`src/rtl/prog_ram_pkg.sv`:
```
// Shared types and default sizes for the program/data RAM.
package prog_ram_pkg;
  typedef enum logic [1:0] {ST_CLEAR, ST_IDLE, ST_LOAD} state_t;

  localparam int DEF_DATA_W = 8;
  localparam int DEF_ADDR_W = 4;
endpackage

```
`src/rtl/prog_ram_if.sv`:
```
// CPU access port and program-loader stream of prog_ram, bundled as one interface.
interface prog_ram_if
  import prog_ram_pkg::*;
#(
  parameter int DATA_W = DEF_DATA_W,
  parameter int ADDR_W = DEF_ADDR_W
);
  logic              mar_load;
  logic [ADDR_W-1:0] addr_in;
  logic              wr_en;
  logic [DATA_W-1:0] din;
  logic              rd_en;
  logic [DATA_W-1:0] dout;
  logic              dout_valid;
  logic              prog_start;
  logic [DATA_W-1:0] prog_data;
  logic              prog_valid;
  logic              prog_last;
  logic              prog_ready;
  logic              prog_done;
  logic              busy;

  // Loader handshake: a beat transfers on every rising edge where prog_valid
  // and prog_ready are both high; prog_data/prog_last are meaningful only then.
  modport master (
    output mar_load, addr_in, wr_en, din, rd_en,
    output prog_start, prog_data, prog_valid, prog_last,
    input  dout, dout_valid, prog_ready, prog_done, busy
  );

  modport slave (
    input  mar_load, addr_in, wr_en, din, rd_en,
    input  prog_start, prog_data, prog_valid, prog_last,
    output dout, dout_valid, prog_ready, prog_done, busy
  );
endinterface

```
`src/rtl/prog_ram_array.sv`:
```
// DEPTH x DATA_W storage: one synchronous write port, one read-first registered read port.
module ram_array #(
  parameter int DATA_W = 8,
  parameter int ADDR_W = 4
) (
  input  logic              clk,
  input  logic              i_we,
  input  logic [ADDR_W-1:0] i_waddr,
  input  logic [DATA_W-1:0] i_wdata,
  input  logic              i_re,
  input  logic [ADDR_W-1:0] i_raddr,
  output logic [DATA_W-1:0] o_rdata
);
  localparam int DEPTH = 2 ** ADDR_W;

  logic [DATA_W-1:0] r_mem [DEPTH];
  logic [DATA_W-1:0] r_rdata;

  // Read samples the pre-write contents, so a same-address write is seen next cycle.
  always_ff @(posedge clk) begin
    if (i_we) r_mem[i_waddr] <= i_wdata;
    if (i_re) r_rdata <= r_mem[i_raddr];
  end

  assign o_rdata = r_rdata;
endmodule

```
`src/rtl/prog_ram.sv`:
```
// Program/data RAM with MAR, post-reset clear sweep and streaming program loader.
module prog_ram
  import prog_ram_pkg::*;
#(
  parameter int                DATA_W    = DEF_DATA_W,
  parameter int                ADDR_W    = DEF_ADDR_W,
  parameter logic [DATA_W-1:0] CLEAR_VAL = '0
) (
  input  logic       clk,
  input  logic       rst,
  prog_ram_if.slave  bus,
  output state_t     o_state
);
  localparam int                DEPTH     = 2 ** ADDR_W;
  localparam logic [ADDR_W-1:0] LAST_ADDR = ADDR_W'(DEPTH - 1);

  state_t            r_state, w_next;
  logic [ADDR_W-1:0] r_ptr, w_ptr_next;
  logic [ADDR_W-1:0] r_mar, w_mar_next;
  logic [ADDR_W-1:0] w_eff_addr, w_waddr;
  logic [DATA_W-1:0] w_wdata, w_rdata;
  logic              w_we, w_re, w_done_next;
  logic              r_rd_valid, r_has_data, r_done;

  assign w_eff_addr = bus.mar_load ? bus.addr_in : r_mar;

  always_comb begin
    w_next      = r_state;
    w_ptr_next  = r_ptr;
    w_mar_next  = r_mar;
    w_we        = 1'b0;
    w_re        = 1'b0;
    w_waddr     = w_eff_addr;
    w_wdata     = bus.din;
    w_done_next = 1'b0;
    case (r_state)
      ST_CLEAR: begin
        w_we       = 1'b1;
        w_waddr    = r_ptr;
        w_wdata    = CLEAR_VAL;
        w_ptr_next = r_ptr + 1'b1;
        if (r_ptr == LAST_ADDR) w_next = ST_IDLE;
      end
      ST_IDLE: begin
        // A load request wins the cycle; any CPU access alongside it is dropped.
        if (bus.prog_start) begin
          w_ptr_next = '0;
          w_next     = ST_LOAD;
        end else begin
          if (bus.mar_load) w_mar_next = bus.addr_in;
          w_we = bus.wr_en;
          w_re = bus.rd_en;
        end
      end
      ST_LOAD: begin
        if (bus.prog_valid) begin
          w_we       = 1'b1;
          w_waddr    = r_ptr;
          w_wdata    = bus.prog_data;
          w_ptr_next = r_ptr + 1'b1;
          if (bus.prog_last) begin
            w_next      = ST_IDLE;
            w_done_next = 1'b1;
          end
        end
      end
      default: w_next = ST_CLEAR;
    endcase
  end

  always_ff @(posedge clk) begin
    if (rst) begin
      r_state    <= ST_CLEAR;
      r_ptr      <= '0;
      r_mar      <= '0;
      r_rd_valid <= 1'b0;
      r_has_data <= 1'b0;
      r_done     <= 1'b0;
    end else begin
      r_state    <= w_next;
      r_ptr      <= w_ptr_next;
      r_mar      <= w_mar_next;
      r_rd_valid <= w_re;
      r_done     <= w_done_next;
      if (w_re) r_has_data <= 1'b1;
    end
  end

  // The array's read register has no reset; dout reads as zero until the first read lands.
  ram_array #(.DATA_W(DATA_W), .ADDR_W(ADDR_W)) u_array (
    .clk     (clk),
    .i_we    (w_we & ~rst),
    .i_waddr (w_waddr),
    .i_wdata (w_wdata),
    .i_re    (w_re & ~rst),
    .i_raddr (w_eff_addr),
    .o_rdata (w_rdata)
  );

  assign bus.dout       = r_has_data ? w_rdata : '0;
  assign bus.dout_valid = r_rd_valid;
  assign bus.prog_ready = (r_state == ST_LOAD);
  assign bus.prog_done  = r_done;
  assign bus.busy       = (r_state != ST_IDLE);
  assign o_state        = r_state;
endmodule

```
`src/flat_wrapper.sv`:
```
// flat-port wrapper written by rule: the top's interface ports become plain ports
module prog_ram_flat import prog_ram_pkg::*;
#(
  parameter int                DATA_W    = DEF_DATA_W,
  parameter int                ADDR_W    = DEF_ADDR_W,
  parameter logic [DATA_W-1:0] CLEAR_VAL = '0
)
  (clk, rst, o_state, bus_mar_load, bus_addr_in, bus_wr_en, bus_din, bus_rd_en, bus_prog_start, bus_prog_data, bus_prog_valid, bus_prog_last, bus_dout, bus_dout_valid, bus_prog_ready, bus_prog_done, bus_busy);
  prog_ram_if #(.DATA_W(DATA_W), .ADDR_W(ADDR_W)) bus_i ();
  input  logic clk;
  input  logic rst;
  output state_t o_state;
  input wire logic [$bits(bus_i.mar_load)-1:0] bus_mar_load;
  input wire logic [$bits(bus_i.addr_in)-1:0] bus_addr_in;
  input wire logic [$bits(bus_i.wr_en)-1:0] bus_wr_en;
  input wire logic [$bits(bus_i.din)-1:0] bus_din;
  input wire logic [$bits(bus_i.rd_en)-1:0] bus_rd_en;
  input wire logic [$bits(bus_i.prog_start)-1:0] bus_prog_start;
  input wire logic [$bits(bus_i.prog_data)-1:0] bus_prog_data;
  input wire logic [$bits(bus_i.prog_valid)-1:0] bus_prog_valid;
  input wire logic [$bits(bus_i.prog_last)-1:0] bus_prog_last;
  output wire logic [$bits(bus_i.dout)-1:0] bus_dout;
  output wire logic [$bits(bus_i.dout_valid)-1:0] bus_dout_valid;
  output wire logic [$bits(bus_i.prog_ready)-1:0] bus_prog_ready;
  output wire logic [$bits(bus_i.prog_done)-1:0] bus_prog_done;
  output wire logic [$bits(bus_i.busy)-1:0] bus_busy;
  assign bus_i.mar_load = bus_mar_load;
  assign bus_i.addr_in = bus_addr_in;
  assign bus_i.wr_en = bus_wr_en;
  assign bus_i.din = bus_din;
  assign bus_i.rd_en = bus_rd_en;
  assign bus_i.prog_start = bus_prog_start;
  assign bus_i.prog_data = bus_prog_data;
  assign bus_i.prog_valid = bus_prog_valid;
  assign bus_i.prog_last = bus_prog_last;
  assign bus_dout = bus_i.dout;
  assign bus_dout_valid = bus_i.dout_valid;
  assign bus_prog_ready = bus_i.prog_ready;
  assign bus_prog_done = bus_i.prog_done;
  assign bus_busy = bus_i.busy;
  prog_ram #(.DATA_W(DATA_W), .ADDR_W(ADDR_W), .CLEAR_VAL(CLEAR_VAL)) u_core (.clk(clk), .rst(rst), .bus(bus_i), .o_state(o_state));
endmodule
```
`config.mk`:
```
export PLATFORM = ihp-sg13g2
export DESIGN_NAME = prog_ram_flat
export DESIGN_NICKNAME = d
export VERILOG_FILES = /design/src/rtl/prog_ram_pkg.sv /design/src/rtl/prog_ram_if.sv /design/src/rtl/prog_ram_array.sv /design/src/rtl/prog_ram.sv /design/src/flat_wrapper.sv
export SDC_FILE = /design/constraint.sdc
export NUM_CORES = 1
export LEC_CHECK = 0
export ABC_AREA = 1
export ABC_CLOCK_PERIOD_IN_PS = 1900
export BUFFER_PORTS_ARGS = -buffer_cell sg13g2_buf_4
export CAP_MARGIN = 20
export CORE_MARGIN = 24
export CORE_UTILIZATION = 50
export DETAILED_ROUTE_END_ITERATION = 8
export PLACE_DENSITY = 0.75
export SLEW_MARGIN = 0
export SYNTH_ARGS = -nofsm -noshare
export SYNTH_HDL_FRONTEND = slang
export SYNTH_SLANG_ARGS = --single-unit
```
`constraint.sdc`:
```
create_clock -name clk -period 1.9 [get_ports clk]
set_input_delay 0.38 -clock clk [delete_from_list [all_inputs] [get_ports clk]]
set_output_delay 0.38 -clock clk [all_outputs]
set_load 0.02 [all_outputs]
```
== Word level (Yosys, flattened, before mapping) ==
Memory sizes are Yosys's and may differ from the RTL's. A register that Yosys moved wholly into a read port is not among the register bits.
Index checks and enable logic that the tools add are counted.

* Flip-flop bits (word level): 13
* Bits in writable memories: 128
* Bits of input ports: 28
* Logic and storage cells: 50
* Memories: 1

* Reductions and logical operators: 6
* Add/subtract/negate cells: 1
* Eq/ne operators: 8
* Bitwise gates (word level): 6
* Mux-type cells: 22

{| class="wikitable"
|+ Memories
! name !! words !! width !! rd ports !! clocked after memory_dff !! write ports !! line !! RTL
|-
| u_core.u_array.r_mem || 16 || 8 || 1 || 1 || 1 || prog_ram_array.sv:16 || <nowiki>logic [DATA_W-1:0] r_mem [DEPTH];</nowiki>
|}

{| class="wikitable"
|+ Operators with widths
! operator !! count
|-
| $mux W4 || 4
|-
| $mux W8 || 2
|-
| $pmux W8 S2 || 1
|-
| $pmux W4 S3 || 1
|-
| $mux W2 || 4
|-
| $pmux W4 S2 || 1
|-
| $mux W1 || 7
|-
| $ne A2 B2 Y1 const B || 3
|-
| $pmux W2 S3 || 1
|-
| $add A4 B1 Y4 const B || 1
|-
| $eq A4 B4 Y1 const B || 1
|-
| $ne A2 B1 Y1 const B || 2
|-
| $not A1 Y1 || 4
|-
| $reduce_and A4 Y1 || 1
|-
| $pmux W1 S3 || 1
|-
| $reduce_and A3 Y1 || 1
|-
| $reduce_bool A3 Y1 || 1
|-
| $reduce_or A3 Y1 || 1
|-
| $and A1 B1 Y1 || 2
|-
| $eq A2 B1 Y1 const B || 1
|-
| $eq A2 B2 Y1 const B || 1
|-
| $logic_not A2 Y1 || 1
|-
| $reduce_and A2 Y1 || 1
|}

== Logic depth before layout (Yosys ltp) ==
Gate-level depths: netlist of run 1.

* Depth after elaboration: 5
* Depth in mapped cells: 14

== Hierarchy ==
From an unflattened synthesis of run 1, not the netlist that was laid out.

* Cell total of the unflattened synthesis: 943
* Area total of the unflattened synthesis: 14097.9 um^2

{| class="wikitable"
|+ By module, submodules not included
! module !! instances !! seq. area each (um^2) !! area an instance (um^2) !! cells an instance
|-
| ram_array || 1 || 6662.5 || 12463.1 || 810
|-
| prog_ram || 1 || 636.9 || 1634.8 || 133
|}

== Worst setup path after synthesis of run 1 ==
Ideal clock, no wire load.

* Path kind: input port to flip-flop
* Start point: in bus_mar_load
* End point: mem u_core.u_array.r_mem[1][7]
* Setup slack: 443 ps
* Path buffers: 3
* Setup time: 129 ps
* Arrival: 1328 ps
* Stages: 11
* Cells stage by stage: inv_4 nand2_1 buf_4 nand2_2 buf_4 o21ai_1 inv_2 nor2_2 nand2_2 buf_4 o21ai_1

* Word-level cells in the longest chain between the ends: 3

{| class="wikitable"
|+ RTL lines
! item !! line !! RTL
|-
| start, declared || flat_wrapper.sv:13 || <nowiki>input wire logic [$bits(bus_i.mar_load)-1:0] bus_mar_load;</nowiki>
|-
| $mux W4 (*) || n/a ||
|-
| $mux W4 || prog_ram.sv:56 || <nowiki>if (bus.prog_valid) begin</nowiki>
|-
| $pmux W4 S2 (*) || prog_ram.sv:36 || <nowiki>case (r_state)</nowiki>
|-
| end, declared || prog_ram_array.sv:16 ||
|}

Every way passes the cells marked *; elsewhere a longest branch is shown, timed or not.

== Worst setup path in the final report of run 1 ==
* Start point: reg u_core.r_state[0], in the netlist u_core.o_state[0]
* End point: mem u_core.u_array.r_mem[8][3]

* Word-level cells in the longest chain between the ends: 5
* Elaborated cells between the ends (all ways): 9
* Classes of those cells: 2 x eq/ne; 5 x mux; 1 x bitwise; 1 x reduce/logical

{| class="wikitable"
|+ RTL lines
! item !! line !! RTL
|-
| start, declared || prog_ram.sv:17 || <nowiki>state_t r_state, w_next;</nowiki>
|-
| start signal, assigned || prog_ram.sv:80 || <nowiki>r_state <= w_next;</nowiki>
|-
| $eq A2 B2 Y1 (tied with other cells) || prog_ram.sv:36 ||
|-
| $pmux W1 S3 || prog_ram.sv:36 ||
|-
| $and A1 B1 Y1 || prog_ram.sv:92 || <nowiki>.i_we (w_we & ~rst),</nowiki>
|-
| $mux W1 || prog_ram_array.sv:21 || <nowiki>if (i_we) r_mem[i_waddr] <= i_wdata;</nowiki>
|-
| $mux W1 (not written as such) || prog_ram_array.sv:21 ||
|}

Parallel ways exist; a longest one is shown, timed or not.

==> results of run 1 <==
==> flip-flops by register name, summed over array words and instances, names as in the netlist <==
name / cells
u_core.u_array.o_rdata: 8
u_core.r_ptr: 4
u_core.bus.dout_valid: 1
u_core.o_state: 2
u_core.r_mar: 4
u_core.bus.prog_done: 1
u_core.u_array.r_mem: 128
u_core.r_has_data: 1
==> power by group through the flow <==
stage	logic (mW)	registers, mW	clock network (mW)
floorplan	0.544	4.67	0
global placement	0.787	4.69	0
detailed placement	0.801	4.70	0
CTS	0.808	4.66	3.65
global route	0.913	4.68	3.79
finish	0.822	4.66	3.63
==> cell families after synthesis <==
kind of cell	Yosys count	synth area share, %
AO/OA/AOI/OAI	164	10.9
flip-flops	149	52.4
buffers and inverters	148	7.83
AND/OR/NAND/NOR	469	28.8
other	1	0.0521
==> area by class of cell <==
cell class	count	area [sq um]	area share, %
tie	149	1080	6.19
timing repair buffer	157	1570	8.99
sequential	149	7300	41.8
clock buffer	49	1500	8.60
inverter	77	439	2.51
clock inverter	11	59.9	0.343
multi-input combinational	633	5530	31.6
==> synth_stat cells <==
cell,instances,area share (%)
a21o_1,1,0.091
a21oi_1,10,0.65
a21oi_2,1,0.10
a221oi_1,1,0.10
a22oi_1,8,0.62
and2_1,2,0.13
and3_1,1,0.091
buf_1,47,2.4
buf_2,7,0.46
buf_4,17,1.8
dfrbpq_1,149,52
inv_1,70,2.7
inv_2,5,0.26
inv_4,2,0.16
nand2_1,206,11
nand2_2,21,1.6
nand2b_1,46,3.0
nand3_1,149,9.7
nand3b_1,22,2.0
nor2_1,9,0.47
nor2_2,5,0.39
nor2b_2,2,0.18
nor3_1,5,0.33
nor3_2,1,0.12
o21ai_1,143,9.3
tiehi,1,0.052
==> how the worst max path moves through the flow <==
stage                                         from                                   end  slack, ns  cells past startpoint
finish              u_core.o_state[0]$_SDFFE_PP0P_  u_core.u_array.r_mem[8][3]$_DFFE_PP_       0.31                      6
global route        u_core.o_state[0]$_SDFFE_PP0P_  u_core.u_array.r_mem[3][5]$_DFFE_PP_       0.14                      8
CTS                 u_core.o_state[0]$_SDFFE_PP0P_  u_core.u_array.r_mem[8][3]$_DFFE_PP_       0.30                      6
detailed placement                  bus_prog_valid  u_core.u_array.r_mem[9][3]$_DFFE_PP_       0.06                      8
global placement                    bus_prog_valid  u_core.u_array.r_mem[2][3]$_DFFE_PP_       0.11                      8
floorplan                             bus_mar_load  u_core.u_array.r_mem[1][7]$_DFFE_PP_       0.44                     11
==> worst reg2reg max path, delay by kind of cell, from the launching register on <==
kind | cells | stage delay (ns)
AOI/OAI and AO/OA | 3 | 0.73
buffers and inverters | 3 | 0.52
DFF | 1 | 0.21
==> per-stage QoR <==
stage | utilization [%] | cell area [sq um]
2_1_floorplan | - | 15000
3_3_place_gp | 58.8 | 15900
3_5_place_dp | 58.8 | 15900
4_1_cts | 64.6 | 17500
5_1_grt | 64.6 | 17500
6_report | 64.6 | 17500
==> metal layers <==
layer   wire [microns]  global-route usage [%]  up-vias
Metal3           13500                    14.5      161
Metal1               -                       -     3606
Metal5               0                       0        -
Metal4            1090                  0.0966        0
Metal2           15300                    21.4     3165
==> impl_metrics.env, run 1 <==
export IMPL_outcome="finished with violations"
export IMPL_failed_checks="max-fanout violations"
export IMPL_path_clk_slew_ns=0.03
export IMPL_fin_tns_setup_ns=0
export IMPL_p_per_area_mw_per_mm2=521
export IMPL_min_period_ns=1.59
export IMPL_drv_fanout=1
export IMPL_first_iter_violations=338
export IMPL_drc=0
export IMPL_fin_skew_ns=0.00588
export IMPL_wire_per_inst_microns=24.5
export IMPL_synth_distinct_cells=26
export IMPL_grt_max_degree=17
export IMPL_final_cell_mix="nand2_1, nand3_1, dfrbpq_1, tiehi, o21ai_1"
export IMPL_fin_nets=1244
export IMPL_hp_class="in2reg"
export IMPL_wl_microns=30000
export IMPL_dr_pass1_iters=4
export IMPL_yosys_warnings=1
export IMPL_r2r_start="u_core.o_state[0]$_SDFFE_PP0P_"
export IMPL_rows=43
export IMPL_routabilityCongestion=0.496
export IMPL_fillers=1395
export IMPL_place_ws_ns=0.0606
export IMPL_finalSetupViolations=0
export IMPL_synthCells=931
export IMPL_die_h_microns=215
export IMPL_rsz0062_at_grt="no"
export IMPL_cts_resized=0
export IMPL_hpwl_microns=22800
export IMPL_slew_viol_final=0
export IMPL_power_mw=9.11
export IMPL_tightest_slew_ns=0.525
export IMPL_required_ns=2.14
export IMPL_clockBufferDepth=3
export IMPL_antenna_found_initial=0
export IMPL_fin_hold_ws_ns=0.159
export IMPL_path_delay_family="compound AO/OA/AOI/OAI gates"
export IMPL_min_to="u_core.o_state[0]$_SDFFE_PP0P_"
export IMPL_die_w_microns=215
export IMPL_dp_cells=1165
export IMPL_ys_seq_area_share_pct=52.4
export IMPL_pwr_share_seq_pct=51.2
export IMPL_clk_insertion_delay_late_ns=0.37
export IMPL_worst_path_largest_cell_delay_ns=0.44
export IMPL_rr_worst_depth=6
export IMPL_path_class="reg2reg"
export IMPL_drive_gt1_share_pct=13.1
export IMPL_p_int_mw=7.40
export IMPL_cp_start_kind="flip-flop"
export IMPL_num_antenna_cells=0
export IMPL_io_buffers=41
export IMPL_endpoint_kind="flip-flop"
export IMPL_ir_drop_uv=8810
export IMPL_cts_made_buffers=49
export IMPL_grt_pass1_vias=7075
export IMPL_p_leak_nw=701
export IMPL_fin_cells=1225
export IMPL_netSwitchingFraction_pct=18.9
export IMPL_worst_slack_ns=0.309
export IMPL_final_common_cell="nand2_1"
export IMPL_vias=6932
export IMPL_power_switching_mw=1.72
export IMPL_critPathSlowestCell="a22oi_1"
export IMPL_drtAntennaViolNets=0
export IMPL_core_area_sq_mm=0.0271
export IMPL_cts_sinks=149
export IMPL_power_frac_comb_pct=9.0
export IMPL_max_clock_freq_ghz=0.629
export IMPL_worstPathMaxFanout=8
export IMPL_crit_buf_inv=3
export IMPL_overflow=0
export IMPL_holdBufCountCts=0
export IMPL_grt_pass1_wl_microns=46500
export IMPL_cts_htree_levels=5
export IMPL_initial_utilization_pct=51.4
export IMPL_synth_area_sq_mm=0.0139
export IMPL_cts_setup_buffers=0
export IMPL_ys_ff_latch=149
export IMPL_finalHoldViolCount=0
export IMPL_maxCapViolations=0
export IMPL_ctsRootBufferMaster="buf_8"
export IMPL_boundaryPins=42
export IMPL_p_clk_share_pct=39.8
export IMPL_taps=0
export IMPL_avgSynthCellArea_sq_um=15.0
export IMPL_vias_per_cell=5.66
export IMPL_reg2reg_to="u_core.u_array.r_mem[8][3]$_DFFE_PP_"
export IMPL_cp_data_arrival_time_ns=1.84
export IMPL_slew_headroom_pct=79.1
export IMPL_r2r_slack_ns=0.31
export IMPL_cp_cell_sequence="a21oi_2, inv_2, buf_1, a22oi_1, buf_2, o21ai_1"
export IMPL_hold_start="rst"
export IMPL_cts_tree="done"
export IMPL_period_share_pct=83.7
export IMPL_die_area_sq_mm=0.0462
export IMPL_track_usage_pct=8.81
export IMPL_holdPathStages=2
export IMPL_area_delta_synth_final_pct=25.6
Note: power is estimated with default switching activity, not from simulation.
==> inputs of run 2 (changes only) <==
ABC_AREA = 0   (was 1)
ABC_CLOCK_PERIOD_IN_PS = 1450   (was 1900)
PLACE_DENSITY = 0.78   (was 0.75)
clock period = 1.45 ns   (was 1.9 ns; I/O delays follow)
==> run 2 against run 1 <==
Effect of this change:
- via count up 1.8%
- maximum frequency up 16%
- sequential power is 21% higher
- the run still ends with max-fanout violations unresolved
- clock power is 31% higher
- area after synthesis rose by 12%
- largest cell class unchanged
- critical endpoint is now u_core.u_array.o_rdata[4]$_DFFE_PP_
==> impl_metrics.env, run 2 <==
export IMPL_wl_microns=32800
export IMPL_synth_area_sq_mm=0.0156
export IMPL_rr_worst_depth=9
export IMPL_synth_distinct_cells=36
export IMPL_outcome="finished with violations"
export IMPL_dr_pass1_iters=5
export IMPL_synth_simple_gate_area_share_pct=15.1
export IMPL_clockBufferDepth=3
export IMPL_synthCells=854
export IMPL_synth_comb_area_leader="multiplexers"
export IMPL_max_clock_freq_ghz=0.728
export IMPL_area_delta_synth_final_pct=23.7
export IMPL_netlist_top_cells_area="dfrbpq_1, mux2_1, buf_8, nand2b_1, o21ai_1"
export IMPL_synthFlopType="dfrbpq_1"
export IMPL_cts_tree="done"
export IMPL_p_per_area_mw_per_mm2=566
export IMPL_taps=0
export IMPL_drc=0
export IMPL_grtUsagemetal3_pct=14.3
export IMPL_final_cell_mix="tiehi, dfrbpq_1, mux2_1, buf_8, buf_1"
export IMPL_antenna_found_initial=0
export IMPL_vias=7056
export IMPL_worstPathMaxFanout=8
export IMPL_yosysTopAreaCellShare_pct=46.7
export IMPL_wire_per_inst_microns=28.5
export IMPL_grt_use_metal2_pct=21.3
export IMPL_cts_sinks=149
export IMPL_maxCapViolations=0
export IMPL_p_leak_nw=863
export IMPL_cts_htree_levels=5
export IMPL_drtAntennaViolNets=0
export IMPL_fin_skew_ns=0.00775
export IMPL_io_buffers=41
export IMPL_failed_checks="max-fanout violations"
export IMPL_path_class="reg2reg"
export IMPL_finalHoldViolCount=0
export IMPL_endpoint_kind="flip-flop"
export IMPL_synth_common_cells="dfrbpq_1, mux2_1, nand2b_1, o21ai_1, a21oi_1"
export IMPL_overflow=0
export IMPL_synth_compound_area_share_pct=11.6
export IMPL_die_area_sq_mm=0.0505
export IMPL_holdPathStages=2
export IMPL_min_period_ns=1.37
export IMPL_r2r_slack_ns=0.08
export IMPL_multi_input_area_sq_mm=0.00679
export IMPL_ir_drop_uv=6810
export IMPL_fillers=1476
export IMPL_fin_tns_setup_ns=0
export IMPL_boundaryPins=42
export IMPL_first_iter_violations=427
export IMPL_metal4_usage_pct=0.189
export IMPL_muxShareOfSynthArea_pct=16.5
export IMPL_slew_viol_final=0
export IMPL_grt_pass1_vias=7204
export IMPL_avgSynthCellArea_sq_um=18.3
export IMPL_yosysTopAreaCell="dfrbpq_1"
export IMPL_yosysMostFrequentCell="dfrbpq_1"
export IMPL_top_register="u_core.u_array.r_mem"
export IMPL_drive_gt1_share_pct=17.3
export IMPL_rsz0062_at_grt="no"
export IMPL_yosys_warnings=1
export IMPL_rows=46
export IMPL_ys_ff_latch=149
export IMPL_ctsRootBufferMaster="buf_8"
export IMPL_path_clk_slew_ns=0.03
export IMPL_hp_class="in2reg"
export IMPL_die_w_microns=225
export IMPL_synthXorXnorAreaFrac_pct=0.0928
export IMPL_finalSetupViolations=0
export IMPL_cp_data_arrival_time_ns=1.61
export IMPL_holdBufCountCts=0
export IMPL_period_share_pct=94.7
export IMPL_clk_insertion_delay_late_ns=0.38
export IMPL_grt_max_degree=17
export IMPL_busiest_layer="Metal2"
export IMPL_tightest_slew_ns=0.293
export IMPL_placed_area_sq_mm=0.0177
export IMPL_track_usage_pct=8.76
export IMPL_largest_reg_flops=128
export IMPL_ys_seq_area_share_pct=46.7
export IMPL_vias_per_cell=6.13
export IMPL_cts_made_buffers=49
export IMPL_core_area_sq_mm=0.0307
export IMPL_final_area_sq_mm=0.0193
export IMPL_grt_pass1_wl_microns=51200
export IMPL_drv_fanout=1
export IMPL_hpwl_microns=24700
export IMPL_die_h_microns=225
export IMPL_fin_nets=1170
export IMPL_routabilityCongestion=0.506
export IMPL_initial_utilization_pct=50.9
export IMPL_slew_headroom_pct=88.3
export IMPL_cp_start_kind="flip-flop"
export IMPL_final_common_cell="tiehi"
export IMPL_final_seq_area_sq_mm=0.00730
export IMPL_required_ns=1.69
export IMPL_num_antenna_cells=0
[run 2: cell count changes after synthesis, sizes merged, moves of 22 or more]
cell,delta
inv,-38
a221oi,+22
a21oi,+37
nand2,-196
o21ai,-89
mux2,+142
a22oi,+27
nor2,+42
nand3,-120
[run 2: worst max-delay path: stages, from the launching register on]
cell	delay, ns
dfrbpq_2	0.22
buf_4	0.11
nand2b_1	0.12
mux2_1	0.16
buf_8	0.10
buf_8	0.08
o21ai_1	0.08
a221oi_1	0.06
nor3_1	0.21
a22oi_1	0.10
[run 2: final cells by class]
| class | count | share of cell area [%] |
|---|---|---|
| clock inverters | 11 | 0.309 |
| clock buffers | 49 | 7.77 |
| tie cells | 149 | 5.59 |
| repair buffers | 180 | 12.3 |
| flip-flops and latches | 149 | 37.8 |
| inverters | 39 | 1.13 |
| multi-input cells | 574 | 35.1 |
[run 2: metal layers]
layer	wire length, microns	up-vias
Metal5	27	-
Metal4	1600	10
Metal3	15000	292
Metal2	16200	3222
Metal1	-	3532
[run 2: path summary, 6_finish.rpt]
| kind | startpoint | to |
|---|---|---|
| worst min register to register | u_core.u_array.o_rdata[5]$_DFFE_PP_ | u_core.u_array.o_rdata[5]$_DFFE_PP_ |
| worst min-delay path | rst | u_core.o_state[1]$_SDFFE_PP0P_ |
| worst max register to register | u_core.r_mar[0]$_SDFFE_PP0P_ | u_core.u_array.o_rdata[4]$_DFFE_PP_ |
| worst max-delay path | u_core.r_mar[0]$_SDFFE_PP0P_ | u_core.u_array.o_rdata[4]$_DFFE_PP_ |
[run 2: cell families (layout without fill, tap and decap cells)]
kind of cell,after synthesis,in the layout
muxes,142,142
and+or+nand+nor,259,259
DFF,149,149
buffers and inverters,130,279
xor gates and xnor gates,1,1
AOI/OAI and AO/OA,172,172
other,1,149
[run 2: repair_timing]
action                                  4_1_cts  5_1_grt
pin swaps                                     0        0
endpoints found under the hold margin         0        0
resized for setup                             2        9
endpoints found under the setup margin        1       52
setup buffers                                 0        2
[run 2: stage by stage]
stage	utilization [%]	cells	hold slack, ns	total power [mW]	setup slack, ns
floorplan	-	1002	0.273	6.07	0.101
global placement	57.8	1090	0.290	6.20	-0.0920
detailed placement	57.8	1090	0.288	6.21	-0.100
CTS	62.8	1149	0.0424	11.0	0.0288
global route	63.0	1151	0.0416	11.2	0.0102
finish	63.0	1151	0.0559	11.0	0.0771
[run 2: where the power goes]
part           internal [mW]  switching, mW  total [mW]
Clock                   3.29           1.47        4.77
Sequential              5.60         0.0265        5.63
Combinational          0.260          0.299       0.559
Total                   9.16           1.80        11.0
